## src/rtl/uart_pkg.sv

```systemverilog
// Shared UART types: receiver FSM state plus the CFG/INTR register layouts.
// Also holds the parity check used by the receiver.
package uart_pkg;

    typedef enum logic [2:0] {
        ST_IDLE   = 3'd0,
        ST_START  = 3'd1,
        ST_DATA   = 3'd2,
        ST_PARITY = 3'd3,
        ST_STOP1  = 3'd4,
        ST_STOP2  = 3'd5
    } uart_rx_state_t;

    typedef struct packed {
        logic extra_stop_bits;
        logic parity_type;
        logic parity_en;
    } uart_cfg_t;

    typedef struct packed {
        logic rx_overflow;
        logic rx_valid;
        logic tx_empty;
    } uart_intr_t;

    // odd = 0 expects an even count of ones over data plus parity bit
    function automatic logic parity_err(input logic [7:0] data, input logic p, input logic odd);
        return ((^data) ^ p) != odd;
    endfunction

endpackage

```

## src/rtl/uart_sync.sv

```systemverilog
// Two-flop synchronizer with a configurable reset value.
// q_next_o exposes the first stage so a consumer can see the next synchronized value one cycle early.
module uart_sync #(
    parameter logic RESET_VAL = 1'b1
) (
    input  logic clk_i,
    input  logic arst_ni,
    input  logic d_i,
    output logic q_o,
    output logic q_next_o
);

    logic r_meta;
    logic r_sync;

    always_ff @(posedge clk_i or negedge arst_ni) begin
        if (!arst_ni) begin
            r_meta <= RESET_VAL;
            r_sync <= RESET_VAL;
        end else begin
            r_meta <= d_i;
            r_sync <= r_meta;
        end
    end

    assign q_o      = r_sync;
    assign q_next_o = r_meta;

endmodule

```

## src/rtl/uart_rx.sv

```systemverilog
// UART receiver: oversampling-free mid-bit sampler feeding a one-entry valid/ready output register.
// Optional macro UART_RX_FRAME_ERR_EN adds frame_error_o (any sampled stop bit low).
module uart_rx
    import uart_pkg::*;
(
    input  logic        clk_i,
    input  logic        arst_ni,
    input  logic        clk_en_i,
    input  logic [31:0] clk_div_i,
    input  logic        parity_en_i,
    input  logic        parity_type_i,
    input  logic        extra_stop_bits_i,
    input  logic        rx_i,
    output logic [7:0]  data_o,
    output logic        parity_error_o,
    output logic        valid_o,
    input  logic        ready_i,
    output logic        overflow_o
`ifdef UART_RX_FRAME_ERR_EN
    ,
    output logic        frame_error_o
`endif
);

    logic w_rx;
    logic w_rx_next;
    logic w_fall;
    logic w_expired;
    logic w_complete;
    logic w_accept;

    uart_rx_state_t r_state;
    logic [31:0]    r_timer;
    logic [2:0]     r_idx;
    logic [7:0]     r_shift;
    logic           r_par_err;
    logic [7:0]     r_data;
    logic           r_parity_error;
    logic           r_valid;
    logic           r_overflow;

    uart_sync #(.RESET_VAL(1'b1)) u_sync (
        .clk_i    (clk_i),
        .arst_ni  (arst_ni),
        .d_i      (rx_i),
        .q_o      (w_rx),
        .q_next_o (w_rx_next)
    );

    // The edge is seen as it enters the synchronized line, so a timer load of
    // div>>1 lands the start-bit sample at bit centre (first cycle when div = 0).
    assign w_fall     = w_rx & ~w_rx_next;
    assign w_expired  = (r_timer == 32'd0);
    assign w_complete = clk_en_i && (r_state != ST_IDLE) && w_expired &&
                        (((r_state == ST_STOP1) && !extra_stop_bits_i) || (r_state == ST_STOP2));
    assign w_accept   = ~r_valid | ready_i;

    always_ff @(posedge clk_i or negedge arst_ni) begin
        if (!arst_ni) begin
            r_state   <= ST_IDLE;
            r_timer   <= '0;
            r_idx     <= '0;
            r_shift   <= '0;
            r_par_err <= 1'b0;
        end else if (!clk_en_i) begin
            r_state <= ST_IDLE;
            r_timer <= '0;
            r_idx   <= '0;
        end else if (r_state == ST_IDLE) begin
            if (w_fall) begin
                r_state <= ST_START;
                r_timer <= clk_div_i >> 1;
            end
        end else if (!w_expired) begin
            r_timer <= r_timer - 32'd1;
        end else begin
            r_timer <= clk_div_i;
            case (r_state)
                ST_START: begin
                    r_state <= w_rx ? ST_IDLE : ST_DATA;
                    r_idx   <= '0;
                end
                ST_DATA: begin
                    r_shift[r_idx] <= w_rx;
                    r_idx          <= r_idx + 3'd1;
                    if (r_idx == 3'd7) begin
                        r_state   <= parity_en_i ? ST_PARITY : ST_STOP1;
                        r_par_err <= 1'b0;
                    end
                end
                ST_PARITY: begin
                    r_par_err <= parity_err(r_shift, w_rx, parity_type_i);
                    r_state   <= ST_STOP1;
                end
                ST_STOP1: r_state <= extra_stop_bits_i ? ST_STOP2 : ST_IDLE;
                default:  r_state <= ST_IDLE;
            endcase
        end
    end

    // A completed byte that cannot be stored is dropped; the held byte wins.
    always_ff @(posedge clk_i or negedge arst_ni) begin
        if (!arst_ni) begin
            r_data         <= '0;
            r_parity_error <= 1'b0;
            r_valid        <= 1'b0;
            r_overflow     <= 1'b0;
        end else begin
            r_overflow <= w_complete & ~w_accept;
            if (w_complete && w_accept) begin
                r_data         <= r_shift;
                r_parity_error <= r_par_err;
                r_valid        <= 1'b1;
            end else if (r_valid && ready_i) begin
                r_valid <= 1'b0;
            end
        end
    end

    assign data_o         = r_data;
    assign parity_error_o = r_parity_error;
    assign valid_o        = r_valid;
    assign overflow_o     = r_overflow;

`ifdef UART_RX_FRAME_ERR_EN
    logic r_frm_acc;
    logic r_frame_err;

    always_ff @(posedge clk_i or negedge arst_ni) begin
        if (!arst_ni) begin
            r_frm_acc   <= 1'b0;
            r_frame_err <= 1'b0;
        end else begin
            if (r_state == ST_START) begin
                r_frm_acc <= 1'b0;
            end else if (clk_en_i && w_expired && !w_rx &&
                         ((r_state == ST_STOP1) || (r_state == ST_STOP2))) begin
                r_frm_acc <= 1'b1;
            end
            if (w_complete && w_accept) begin
                r_frame_err <= r_frm_acc | ~w_rx;
            end
        end
    end

    assign frame_error_o = r_frame_err;
`endif

endmodule

```

## config.mk

```make
export PLATFORM = asap7
export DESIGN_NAME = uart_rx
export DESIGN_NICKNAME = d
export VERILOG_FILES = /design/src/rtl/uart_pkg.sv /design/src/rtl/uart_sync.sv /design/src/rtl/uart_rx.sv
export SDC_FILE = /design/constraint.sdc
export NUM_CORES = 1
export LEC_CHECK = 0
export BUFFER_PORTS_ARGS = -buffer_cell BUFx2_ASAP7_75t_R
export CORE_ASPECT_RATIO = 0.6
export CORE_MARGIN = 1
export CORE_UTILIZATION = 60
export CORNER = BC
export CTS_BUF_LIST = BUFx2_ASAP7_75t_R BUFx4_ASAP7_75t_R BUFx8_ASAP7_75t_R
export DETAILED_ROUTE_END_ITERATION = 10
export GPL_TIMING_DRIVEN = 0
export PLACE_DENSITY = 0.83
export SETUP_SLACK_MARGIN = 50.0
export SLEW_MARGIN = 40
export SYNTH_ARGS = -nofsm -noshare
export SYNTH_HDL_FRONTEND = slang
export SYNTH_SLANG_ARGS = --single-unit
```

## constraint.sdc

```tcl
# times in ps, capacitances in fF
create_clock -name clk_i -period 445 [get_ports clk_i]
set_input_delay 89 -clock clk_i [delete_from_list [all_inputs] [get_ports clk_i]]
set_output_delay 89 -clock clk_i [all_outputs]
set_load 0.5 [all_outputs]
```

### After elaboration in Yosys (flattened, before gate mapping)

Index checks and enable logic that the tools add are counted.

| cells by class | value |
|---|---|
| divide/modulo/power cells | 0 |
| shift-type cells | 0 |
| $lt $le $gt $ge | 2 |
| multiplexer cells | 24 |
| $mul | 0 |
| $add $sub $neg | 2 |
| equality and inequality tests | 14 |
| reduce and logical (&&, ||, !) cells | 19 |
| bitwise logic cells | 8 |

Operator list:

| cell | number |
|---|---|
| two-way mux 32 bit | 4 |
| logical NOT 32 bit | 1 |
| subtractor 32 x 1 -> 32 bit (second input constant) | 1 |
| two-way mux 3 bit | 10 |
| case mux 3 bit (4 select lines) | 1 |
| == test 3 bit (second input constant) | 3 |
| bitwise mux 8 bit | 1 |
| parity 8 bit | 1 |
| logical AND 1 bit | 7 |
| == test 3 x 2 -> 1 bit (second input constant) | 2 |
| != test 3 x 1 -> 1 bit (second input constant) | 2 |
| case mux 3 bit (2 select lines) | 1 |
| AND reduction 3 bit | 2 |
| AND reduction 5 bit | 1 |
| less-than comparator 3 x 4 -> 1 bit (second input constant) | 1 |
| two-way mux 1 bit | 4 |
| != test 2 bit (second input constant) | 2 |
| != test 4 bit (second input constant) | 1 |
| NOT 1 bit | 4 |
| AND reduction 4 bit | 1 |
| nonzero test 2 bit | 2 |
| adder 3 x 1 -> 3 bit (second input constant) | 1 |
| demux 1 bit (select 3 bit) | 1 |
| == test 3 x 1 -> 1 bit (second input constant) | 1 |
| 13 further kinds | 14 |

| storage, ports and cells | value |
|---|---|
| latch bits | 0 |
| bits of input ports | 40 |
| output and inout port bits | 11 |
| bits in read-only memories | 0 |
| bits in writable memories | 0 |
| memories | 0 |
| register bits after elaboration | 60 |
| logic and storage cells | 80 |

### Depth between registers and ports, before layout

Gate-level depths: netlist (run 1).

| logic depth | value |
|---|---|
| depth after elaboration | 6 |
| mapped depth | 9 |

### Modules after synthesis

A second synthesis (run 1) with hierarchy kept.

| second synthesis, totals | value |
|---|---|
| cell total of the unflattened synthesis | 473 |
| area total of the unflattened synthesis | 63.919 um^2 |

Modules (own cells, without submodules):

| module | cells an instance | instances | sequential area each (um^2) | area each (um^2) |
|---|---|---|---|---|
| uart_rx | 468 | 1 | 21.987 | 62.971 |
| uart_sync | 5 | 1 | 0.758 | 0.948 |

### Worst setup path after synthesis (run 1)

OpenSTA, ideal clock, no wires.

| timing path | value |
|---|---|
| kind | register -> register |
| from | reg r_timer[1] |
| to | reg r_timer[30] |
| cell stages (with the launch flop) | 8 |
| library setup time | 14.7 ps |
| data required time | 430.3 ps |
| buffers on the path | 1 |
| data arrival time | 223.3 ps |
| setup slack | 207.0 ps |
| cell sequence | DFFASRHQNx1 > AND5x2 > AND4x2 > BUFx6f > AND4x1 > XNOR2x1 > OA21x2 > OA21x2 |

| between the ends | value |
|---|---|
| cells in the longest elaborated chain, start to end | 4 |
| elaborated cells on any way between the ends | 5 |

RTL lines:

| item | RTL line | text |
|---|---|---|
| from (decl) | uart_rx.sv:33 | `logic [31:0] r_timer;` |
| from (signal assigned) | uart_rx.sv:72 | `r_timer <= clk_div_i >> 1;` |
| from (signal assigned) | uart_rx.sv:75 | `r_timer <= r_timer - 32'd1;` |
| from (signal assigned) | uart_rx.sv:77 | `r_timer <= clk_div_i;` |
| subtractor 32 x 1 -> 32 bit or logical NOT 32 bit (tied branches) | uart_rx.sv:75, uart_rx.sv:53 |  |
| two-way mux 32 bit * | uart_rx.sv:74 | `end else if (!w_expired) begin` |
| two-way mux 32 bit * | uart_rx.sv:69 | `end else if (r_state == ST_IDLE) begin` |
| two-way mux 32 bit * | uart_rx.sv:65 | `end else if (!clk_en_i) begin` |

Mark *: on every way between the ends. The rest lies on a longest branch, timed or not.
A chain may end at the register's enable or synchronous reset.

### Worst setup path after layout (run 1)

| timing path | value |
|---|---|
| from | reg r_timer[25] |
| to | reg r_shift[1] |

| between the ends | value |
|---|---|
| cells in the longest elaborated chain, start to end | 2 |

RTL lines:

| item | RTL line | text |
|---|---|---|
| logical NOT 32 bit | uart_rx.sv:53 | `assign w_expired = (r_timer == 32'd0);` |
| AND reduction 4 bit (no source line) | n/a |  |
| to (signal, indexed assignment) | uart_rx.sv:84 | `r_shift[r_idx] <= w_rx;` |
| to (decl) | uart_rx.sv:35 | `logic [7:0] r_shift;` |

No other way between the ends.

==> results of run 1 <==
power breakdown:
group,leakage [nW],switching (mW),internal (mW)
Sequential,6.52,0.0673,0.219
Clock,1.14,0.0900,0.0581
Combinational,33.9,0.289,0.342
Total,41.5,0.446,0.619
area by class of cell:
type | instances | area share
well taps | 58 | 0.0232
multi-input cells | 320 | 0.482
clock buffers | 9 | 0.0126
clock inverters | 7 | 0.0112
repair buffers | 52 | 0.0588
inverters | 43 | 0.0258
flip-flops and latches | 60 | 0.312
plain buffers | 31 | 0.0386
tie cells | 60 | 0.0360
cell usage after synthesis:
cell | count | share of area
OA22x2 | 2 | 0.0047
AO22x1 | 4 | 0.0084
AND3x1 | 20 | 0.028
AND5x2 | 2 | 0.0093
XNOR2x2 | 31 | 0.079
XNOR2x1 | 1 | 0.0028
AND5x1 | 12 | 0.022
AOI21x1 | 14 | 0.026
NAND3x1 | 1 | 0.0026
NAND3x2 | 1 | 0.0047
BUFx12f | 1 | 0.0042
DFFASRHQNx1 | 60 | 0.36
OR4x1 | 7 | 0.011
BUFx6f | 5 | 0.012
AND2x2 | 16 | 0.022
INVx1 | 43 | 0.030
XOR2x2 | 1 | 0.0026
AND4x1 | 22 | 0.036
OA21x2 | 48 | 0.078
OA31x2 | 1 | 0.0035
AND4x2 | 4 | 0.0075
OR5x1 | 1 | 0.0019
OR2x2 | 7 | 0.0098
AO32x1 | 13 | 0.024
AOI211x1 | 2 | 0.0056
NAND2x1 | 21 | 0.029
AND3x4 | 2 | 0.0065
AND3x2 | 1 | 0.0016
NOR2x1 | 15 | 0.021
OR3x1 | 11 | 0.015
BUFx2 | 25 | 0.029
AO21x1 | 37 | 0.052
OA211x2 | 16 | 0.030
AO221x1 | 2 | 0.0047
TIEHIx1 | 1 | 0.00070
OAI22x1 | 2 | 0.0047
OAI21x1 | 3 | 0.0056
state kept, by name, summed over array words and instances, names as in the netlist:
register and cells:
data_o 8, overflow_o 1, parity_error_o 1, r_idx 3, r_par_err 1, r_shift 8, r_state 3, r_timer 32
u_sync.q_next_o 1, u_sync.q_o 1, valid_o 1
through the flow:
stage	power [mW]	util	worst slack, ps	hold slack (ps)
floorplan	0.831	-	207	34.1
global placement	0.898	0.687	191	36.2
detailed placement	0.909	0.693	190	37.3
CTS	1.06	0.710	188	35.4
global route	1.09	0.710	180	36.6
finish	1.07	0.710	183	35.2
routing by layer:
| layer | track usage | up-vias | part of all wire |
|---|---|---|---|
| M7 | 0 | - | 0 |
| M2 | 0.318 | 2769 | 0.37 |
| M6 | 0 | 0 | 0 |
| M1 | - | 1824 | - |
| M5 | 0.0291 | 2 | 0.027 |
| M3 | 0.200 | 502 | 0.42 |
| M4 | 0.0486 | 44 | 0.18 |
how the worst min path moves through the flow:
| stage | end | depth (start not counted) | slack [ps] |
|---|---|---|---|
| after floorplan | u_sync.q_o | 1 | 34 |
| after global placement | u_sync.q_o | 1 | 36 |
| after global routing | u_sync.q_next_o | 1 | 37 |
| after detailed placement | u_sync.q_o | 1 | 37 |
| final | u_sync.q_o | 1 | 35 |
| after CTS | u_sync.q_o | 1 | 35 |
logic make-up after synthesis:
| family | Yosys count | share of synthesized area |
|---|---|---|
| and+or+nand+nor | 143 | 0.229 |
| DFF | 60 | 0.363 |
| other | 1 | 0.000698 |
| buffers and inverters | 74 | 0.0750 |
| xor gates and xnor gates | 33 | 0.0847 |
| AOI/OAI and AO/OA | 144 | 0.247 |
==> impl_metrics.csv, run 1 <==
group,metric,value,unit
worst_setup_path,worst_setup_path_endpoint,"r_shift[1]",
flow_run,maxCapViolCount,0,
timing,grt_setup_unrepaired,"no",
timing,slew_viol_final,0,
worst_setup_path,timing.critical_path.arrival,295,ps
route,drt-total-wl,1.46,mm
clock_tree,clock_slew_at_reported_path_ffs,18,ps
worst_setup_path,timing.rr.start,"r_timer[25]",
hold_path,hold_path.class,"flip-flop to flip-flop",
layout,final-seq-area,22.7,um2
layout,multi_input_comb_area,35.1,um2
timing,fin_tns_setup,0,ps
worst_setup_path,timing.critical_path.mode_cell,"OR4x1",
die,placeableCoreArea,103,um2
worst_setup_path,sequence_of_cells_on_the_critical_path,"AND5x1 > AND4x2 > NAND3x2 > OR4x1 > BUFx6f > OR4x1 > AOI21x1",
die,start_util,0.609,
clock_tree,clock_path_buffers,2,
worst_setup_path,cp_num_buf_inv,1,
layout,area_growth,16.4,%
clock_tree,clock_tree.htree_level_count,3,
layout,finish.net_count,617,
worst_setup_path,worst_setup_path_start_kind,"flip-flop",
worst_setup_path,crit_path_top_delay_cell,"DFFASRHQNx1",
synth,syn_avg_cell_area,0.138,um2
layout,layout_common_cells,"BUFx2 (75), DFFASRHQNx1 (60), TIEHIx1 (60), OA21x2 (48), INVx1 (43)",
die,fp-row-count,29,
route,detail_route.iter0.violations,153,
global_route,track_usage,0.120,
clock_tree,postCtsHoldBufs,0,
global_route,maximum_number_of_pins_on_one_net_before_global_route_repair,27,
route,detail_route.drc_violations,0,
synth,sequential_to_total_area_share_from_yosys_stat,0.363,
timing,final_period_minus_worst_setup_slack,262,ps
clock_tree,cts-buffers-inserted,9,
route,detail_route.first_pass.iterations,4,
global_route,first_global_vias,4540,
global_route,grt_pass1_wl,2.29,mm
clock_tree,cts_tree,"done",
worst_setup_path,critPathRequiredTime,478,ps
die,io-pin-count,51,
route,via_count,5141,
route,final_antenna_net_count,0,
worst_setup_path,timing.critical_path.max_delay_family,"simple AND/OR/NAND/NOR gates",
power_and_ir_drop,max-vdd-ir-drop,3.44,mV
worst_setup_path,worst-setup-path-type,"flip-flop to flip-flop",
synth,register_bit_count_reported_by_yosys,60,
worst_setup_path,cp-end-kind,"flip-flop",
placement,gp_routability_congestion,0.598,
placement,place.port_buffers,50,
hold_path,min_from,"u_sync.q_next_o",
layout,design_area,72.9,um2
clock_tree,cts.root.buffer_cell,"BUFx4",
power_and_ir_drop,power-per-cell-area,14600,nW/um2
global_route,grt-ovfl-total,0,
layout,antenna-diode-count,0,
synth,syn_std_cell_area,62.6,um2
synth,syn_inst,455,
clock_tree,cts.repair_timing.setup_buffer_count,0,
timing,period_share,0.589,
worst_setup_path,startpoint,"r_timer[25]",
worst_setup_path,r2r_cells,7,
synth,synth.distinct_cells,37,
power_and_ir_drop,leak_pwr,41.5,nW
timing,finalSetupViolations,0,
route,routed_wire_length_per_instance,2.29,um
die,die_w,15.2,um
placement,place_area,71.2,um2
worst_setup_path,reg2reg_to,"r_shift[1]",
layout,final_common_cell,"BUFx2",
worst_setup_path,timing.critical_path.slowest_cell_delay,59,ps
timing,maximum_frequency_from_static_timing_analysis,3820,MHz
route,m2_length,548,um
timing,max-slew-margin-rel,0.812,
layout,fillCellCount,541,
worst_setup_path,worst_case_register_to_register_setup_slack,183,ps
route,detailroute.wirelength.m4,263,um
timing,hold_violations,0,
timing,max_slew.worst_pin.slew,60.2,ps
layout,share_of_final_layout_standard_cells_stronger_than_drive_strength_1,0.397,
layout,finalNonFillerCells,640,
clock_tree,cts_num_sinks,60,
placement,post-place-cells,624,
worst_setup_path,crit_fanout,10,
route,m3_layer_wire_length_in_the_routed_design,610,um
status,run_status,"completed",
clock_tree,post_cts.resized_instances,0,
synth,synth-warning-count,1,
timing,skew,3.49,ps
route,detail_route.vias_per_cell,8.03,
worst_setup_path,worst-path-stages,7,
die,dieArea,151,um2
clock_tree,worstSkewPairLatency,47,ps
die,die_height,9.91,um
placement,post-dp-hpwl,1.11,mm
Power figures use the tool's default switching activity.
==> run 2, diff against run 1 <==
==> constraint.sdc (replaced) <==
# times in ps, capacitances in fF
create_clock -name clk_i -period 270 [get_ports clk_i]
set_input_delay 54 -clock clk_i [delete_from_list [all_inputs] [get_ports clk_i]]
set_output_delay 54 -clock clk_i [all_outputs]
set_load 0.5 [all_outputs]
==> run 2 against run 1 <==
Flip-flop and latch count is the same. Largest power group unchanged. Sequential power grew 53%. Cell count grew 8.0%. Via count grew 5.4%. Critical path depth is the same. Largest cell class unchanged. Combinational power grew 110%. Hold slack lost 31 ps. Design area grew 9.8%.
==> impl_metrics.csv, run 2 (synthesized netlist as in run 1, its figures left out) <==
group,metric,value,unit
hold_path,timing.hold.worst_endpoint,"u_sync.q_next_o",
timing,period_share,0.922,
layout,register_bank_with_the_most_flops,"r_timer",
worst_setup_path,critPathRequiredTime,303,ps
power_and_ir_drop,max-vdd-ir-drop,7.72,mV
worst_setup_path,worst_setup_path_start_kind,"flip-flop",
timing,grt_setup_unrepaired,"yes",
timing,skew,3.74,ps
clock_tree,clock_path_buffers,2,
route,detail_route.first_pass.iterations,4,
route,via_count,5421,
global_route,first_global_vias,4806,
clock_tree,cts_num_sinks,60,
route,final_antenna_net_count,0,
layout,finish.net_count,668,
power_and_ir_drop,power.sequential.fraction,0.217,
worst_setup_path,sequence_of_cells_on_the_critical_path,"AND5x1 > AND4x2 > BUFx3 > AND4x1 > AND4x1 > OA21x2 > OA21x2",
power_and_ir_drop,internal_power,1.20,mW
layout,layout_common_cells,"BUFx2 (71), DFFASRHQNx1 (60), TIEHIx1 (60), OA21x2 (48), INVx1 (43)",
placement,detailedPlace.worstSlack,19.7,ps
timing,max_slew.worst_pin.slew,72.0,ps
global_route,track_usage,0.134,
hold_path,hold_path.class,"primary input to flip-flop",
die,placeableCoreArea,103,um2
worst_setup_path,worst-setup-path-type,"flip-flop to flip-flop",
clock_tree,cts-buffers-inserted,9,
layout,antenna-diode-count,0,
clock_tree,cts.root.buffer_cell,"BUFx4",
power_and_ir_drop,power-per-cell-area,25400,nW/um2
clock_tree,clock_slew_at_reported_path_ffs,19,ps
worst_setup_path,crit_path_top_delay_cell,"DFFASRHQNx1",
worst_setup_path,worst_case_register_to_register_setup_slack,21,ps
worst_setup_path,timing.critical_path.slowest_cell_delay,56,ps
placement,place.port_buffers,50,
global_route,grt-ovfl-total,0,
power_and_ir_drop,combPwrFrac,0.664,
timing,maximum_frequency_from_static_timing_analysis,4020,MHz
status,run_status,"completed",
worst_setup_path,timing.critical_path.arrival,282,ps
die,die_w,15.2,um
placement,gp_routability_congestion,0.609,
timing,final_period_minus_worst_setup_slack,249,ps
die,io-pin-count,51,
power_and_ir_drop,p_sw,0.834,mW
hold_path,min_from,"rx_i",
global_route,grt_pass1_wl,2.51,mm
timing,hold_violations,0,
worst_setup_path,crit_fanout,5,
worst_setup_path,r2r_cells,7,
placement,post-dp-hpwl,1.14,mm
power_and_ir_drop,leak_pwr,50.0,nW
die,fp-row-count,29,
power_and_ir_drop,switching_share,0.410,
timing,fin_tns_setup,0,ps
die,start_util,0.609,
route,drt-total-wl,1.68,mm
clock_tree,worstSkewPairLatency,48,ps
route,detail_route.iter0.violations,180,
layout,area_growth,27.9,%
clock_tree,clock_tree.htree_level_count,3,
clock_tree,cts_tree,"done",
route,detail_route.vias_per_cell,7.85,
worst_setup_path,cp-end-kind,"flip-flop",
hold_path,min_delay_path_depth,1,
global_route,maximum_number_of_pins_on_one_net_before_global_route_repair,27,
timing,max-slew-margin-rel,0.775,
power_and_ir_drop,power_frac_clock,0.120,
layout,max_reg_flops,32,
layout,final_common_cell,"BUFx2",
die,dieArea,151,um2
timing,final_critical_path_setup_slack,21.0,ps
die,die_height,9.91,um
worst_setup_path,timing.rr.start,"r_timer[27]",
route,detail_route.drc_violations,0,
timing,finalSetupViolations,0,
route,routed_wire_length_per_instance,2.44,um
clock_tree,postCtsHoldBufs,0,
worst_setup_path,reg2reg_to,"r_idx[0]",
timing,slew_viol_final,0,
layout,share_of_final_layout_standard_cells_stronger_than_drive_strength_1,0.471,
flow_run,maxCapViolCount,0,
-- run 2: stage by stage --
stage               hold slack (ps)  instance area (um2)  power, mW  cells   util
finish                         4.70                 80.1       2.03    691  0.779
CTS                            4.05                 78.1       1.92    677  0.760
floorplan                      28.2                 65.4       1.37    514      -
global route                   1.94                 80.1       2.08    691  0.779
detailed placement             36.3                 71.3       1.51    624  0.694
global placement               35.9                 70.7       1.49    622  0.689
-- run 2: metal layers --
layer	global-route usage	routed length [um]	share of wire	vias up
M1	-	-	-	1923
M2	0.342	578	0.34	2869
M3	0.242	752	0.45	571
M4	0.0512	308	0.18	58
M5	0.0241	45	0.027	0
M6	0	0	0	0
M7	0	0	0	-
-- run 2: worst max path at each step --
| stage | from | endpoint | slack (ps) | cells after the start |
|---|---|---|---|---|
| floorplan | r_timer[3] | r_timer[30] | 37 | 7 |
| global placement | r_timer[13] | data_o[6] | 20 | 7 |
| finish | r_timer[27] | r_idx[0] | 21 | 7 |
| global route | r_timer[27] | r_shift[1] | 22 | 7 |
| detailed placement | r_timer[1] | data_o[6] | 20 | 7 |
| CTS | r_timer[25] | r_shift[1] | 28 | 7 |
-- run 2: power by group through the flow --
| stage | Clock [mW] | Sequential [mW] | Combinational (mW) |
|---|---|---|---|
| floorplan | 0 | 0.460 | 0.912 |
| global placement | 0 | 0.474 | 1.01 |
| detailed placement | 0 | 0.475 | 1.03 |
| CTS | 0.244 | 0.437 | 1.24 |
| global route | 0.253 | 0.442 | 1.38 |
| finish | 0.244 | 0.440 | 1.35 |
-- run 2: critical path, delay by kind of cell (launching register included) --
family | cells | cell delay (ps)
AND/OR/NAND/NOR | 4 | 126
AO/OA/AOI/OAI | 2 | 31
flip-flops | 1 | 56
buffers and inverters | 1 | 18
-- run 2: timing repair --
item                                    CTS  global route
endpoints found under the setup margin   53            55
setup buffers                            35            14
gates resized for setup                  31            11
pin swaps                                28            33
gates cloned                              2             0
-- run 2: cell type report --
type / count / area (um2)
multi-input cells: 320 / 37.1
clock inverters: 7 / 0.612
repair buffers: 103 / 9.45
inverters: 43 / 1.88
clock buffers: 9 / 0.919
fillers: 497 / 22.7
flip-flops and latches: 60 / 22.7
tie cells: 60 / 2.62
plain buffers: 31 / 3.05
well taps: 58 / 1.69
==> run 3, diff against run 2 <==
--- a/config.mk
+++ b/config.mk
@@ -5,6 +5,7 @@
 export SDC_FILE = /design/constraint.sdc
 export NUM_CORES = 1
 export LEC_CHECK = 0
+export ABC_AREA = 1
 export BUFFER_PORTS_ARGS = -buffer_cell BUFx2_ASAP7_75t_R
 export CORE_ASPECT_RATIO = 0.6
 export CORE_MARGIN = 1
@@ -13,7 +14,7 @@
 export CTS_BUF_LIST = BUFx2_ASAP7_75t_R BUFx4_ASAP7_75t_R BUFx8_ASAP7_75t_R
 export DETAILED_ROUTE_END_ITERATION = 10
 export GPL_TIMING_DRIVEN = 0
-export PLACE_DENSITY = 0.83
+export PLACE_DENSITY = 0.82
 export SETUP_SLACK_MARGIN = 50.0
 export SLEW_MARGIN = 40
 export SYNTH_ARGS = -nofsm -noshare
==> run 3 against run 2 <==
Die area increased by 16%. Clock power rose by 5%. Wire length increased by 8.8%. Sequential power is 2% lower. Flip-flop and latch count is the same. Design area is 16% higher. First-iteration DRC count fell by 35%. Combinational power increased by 28%. Cell count is 23% higher. Critical path depth grew 3.
==> impl_metrics.csv, run 3 <==
group,metric,value,unit
die,fp-row-count,31,
route,via_count,6099,
timing,max_slew.worst_pin.slew,89.3,ps
route,final_antenna_net_count,0,
synth,synth-warning-count,1,
layout,layout_common_cells,"NAND2x1 (103), OAI21x1 (88), INVx1 (74), BUFx3 (71)",
route,detail_route.vias_per_cell,7.15,
synth,register_bit_count_reported_by_yosys,60,
timing,final_period_minus_worst_setup_slack,222,ps
die,placeableCoreArea,120,um2
global_route,maximum_number_of_pins_on_one_net_before_global_route_repair,24,
hold_path,hold_path.class,"primary input to flip-flop",
timing,hold_violations,0,
clock_tree,postCtsHoldBufs,0,
hold_path,min_from,"rx_i",
layout,antenna-diode-count,0,
synth,synth.distinct_cells,32,
synth,post_synth_main_area_contributors,"DFFASRHQNx1 (30%), OAI21x1 (14%), NAND2x1 (13%)",
power_and_ir_drop,power_frac_clock,0.105,
timing,final_critical_path_setup_slack,48.1,ps
power_and_ir_drop,leak_pwr,54.0,nW
synth,synthArstFlopShare,1.00,
power_and_ir_drop,max-vdd-ir-drop,7.69,mV
clock_tree,cts_num_sinks,60,
timing,fin_tns_setup,0,ps
placement,place.port_buffers,49,
global_route,grt-ovfl-total,0,
hold_path,min_delay_path_depth,1,
placement,gp_routability_congestion,0.624,
synth,synth_common_cells,"NAND2x1 (109), OAI21x1 (88), INVx1 (76)",
power_and_ir_drop,power-per-cell-area,26100,nW/um2
status,run_status,"completed",
worst_setup_path,worst-setup-path-type,"flip-flop to flip-flop",
die,die_w,16.4,um
worst_setup_path,timing.rr.start,"r_timer[10]",
layout,area_growth,23.7,%
synth,syn_inst,597,
route,drt-total-wl,1.83,mm
placement,detailedPlace.worstSlack,14.1,ps
die,dieArea,175,um2
synth,syn_avg_cell_area,0.126,um2
power_and_ir_drop,switching_share,0.511,
synth,synth_flop_type,"DFFASRHQNx1",
layout,register_bank_with_the_most_flops,"r_timer",
global_route,grt_pass1_wl,2.75,mm
worst_setup_path,worst_case_register_to_register_setup_slack,48,ps
timing,period_share,0.822,
power_and_ir_drop,combPwrFrac,0.717,
power_and_ir_drop,power.sequential.fraction,0.178,
timing,grt_setup_unrepaired,"yes",
layout,finalNonFillerCells,853,
power_and_ir_drop,internal_power,1.18,mW
placement,post-dp-hpwl,1.32,mm
global_route,track_usage,0.126,
layout,share_of_final_layout_standard_cells_stronger_than_drive_strength_1,0.335,
global_route,first_global_vias,5359,
timing,finalSetupViolations,0,
flow_run,maxCapViolCount,0,
placement,post-place-cells,769,
timing,max-slew-margin-rel,0.721,
clock_tree,clock_path_buffers,2,
timing,slew_viol_final,0,
worst_setup_path,critPathRequiredTime,303,ps
timing,maximum_frequency_from_static_timing_analysis,4510,MHz
worst_setup_path,r2r_cells,10,
synth,yosys_top_cell_area_share,0.304,
layout,max_reg_flops,32,
synth,yosys.cell_count.top_type,"NAND2x1",
synth,synth_top_cell_by_area,"DFFASRHQNx1",
timing,holdWs,2.91,ps
power_and_ir_drop,p_sw,1.23,mW
route,detail_route.first_pass.iterations,4,
clock_tree,worstSkewPairLatency,48,ps
clock_tree,clock_tree.htree_level_count,3,
layout,finish.net_count,826,
synth,syn_std_cell_area,74.9,um2
route,detail_route.iter0.violations,117,
synth,sequential_to_total_area_share_from_yosys_stat,0.304,
worst_setup_path,timing.critical_path.arrival,255,ps
worst_setup_path,worst_setup_path_start_kind,"flip-flop",
route,routed_wire_length_per_instance,2.15,um
clock_tree,clock_slew_at_reported_path_ffs,19,ps
worst_setup_path,reg2reg_to,"r_timer[3]",
die,io-pin-count,51,
clock_tree,cts_tree,"done",
worst_setup_path,cp-end-kind,"flip-flop",
die,die_height,10.7,um
clock_tree,cts-buffers-inserted,9,
clock_tree,cts.root.buffer_cell,"BUFx4",
die,start_util,0.623,
hold_path,timing.hold.worst_endpoint,"u_sync.q_next_o",
route,detail_route.drc_violations,0,
layout,final_common_cell,"NAND2x1",
worst_setup_path,crit_fanout,10,
timing,skew,3.81,ps
[run 3: worst max path at each step]
stage,from,to,slack [ps],cells past startpoint
global placement,r_timer[26],data_o[0],17,10
floorplan,r_timer[26],data_o[0],40,10
detailed placement,r_timer[26],data_o[7],14,10
CTS,r_timer[1],r_timer[15],50,9
finish,r_timer[10],r_timer[3],48,10
global route,r_timer[15],r_timer[9],43,10
[run 3: per-layer routing]
| layer | vias to the layer above | share of wire | wire, um | global-route usage |
|---|---|---|---|---|
| M1 | 2236 | - | - | - |
| M2 | 3269 | 0.36 | 656 | 0.335 |
| M3 | 545 | 0.44 | 799 | 0.223 |
| M4 | 47 | 0.18 | 331 | 0.0417 |
| M5 | 2 | 0.022 | 41 | 0.0209 |
| M6 | 0 | 0.0016 | 3 | 0 |
| M7 | - | 0 | 0 | 0 |
[run 3: worst max-delay path, cell delays in order (launching register included)]
cell         delay, ps
DFFASRHQNx1         49
NAND2x1             21
NOR2x1              16
NAND2x1             18
NOR2x2              18
BUFx6f              18
NAND2x2             13
BUFx6f              18
AO21x1              16
OAI21x1              8
OAI21x1              6
[run 3: kinds of logic (layout without fill, tap and decap cells)]
family                    count (synthesis)  after routing  share of synthesized area
xor gates and xnor gates                 24             24                     0.0514
DFF                                      60             60                      0.304
buffers and inverters                   102            237                     0.0751
and+or+nand+nor                         241            241                      0.316
AOI/OAI and AO/OA                       169            169                      0.253
other                                     1             60                   0.000584
[run 3: cell type report]
cell class                 instances  area, um2
buffer                            25       2.61
clock buffer                      10      0.991
clock inverter                     6      0.787
fill                             578       27.6
inverter                          77       3.46
multi-input combinational        434       47.4
sequential                        60       22.7
tap                               62       1.81
tie                               60       2.62
timing repair buffer             119       10.3
[run 3: power groups by stage]
stage	combinational, mW	clock [mW]	sequential, mW
3_5_place_dp	1.38	0	0.482
3_3_place_gp	1.36	0	0.480
4_1_cts	1.58	0.253	0.430
2_1_floorplan	1.23	0	0.468
5_1_grt	1.79	0.265	0.434
6_report	1.73	0.255	0.430
[run 3: metrics by stage]
stage | util | power [mW] | instance area [um2]
finish | 0.771 | 2.42 | 92.7
global route | 0.771 | 2.49 | 92.7
CTS | 0.748 | 2.26 | 90.0
detailed placement | 0.697 | 1.86 | 83.7
global placement | 0.692 | 1.84 | 83.2
floorplan | - | 1.69 | 77.8
[run 3: repair_timing]
action,in CTS,in global routing
endpoints found under the setup margin,56,48
gates resized for setup,17,11
setup buffers,42,26
pin swaps,16,18
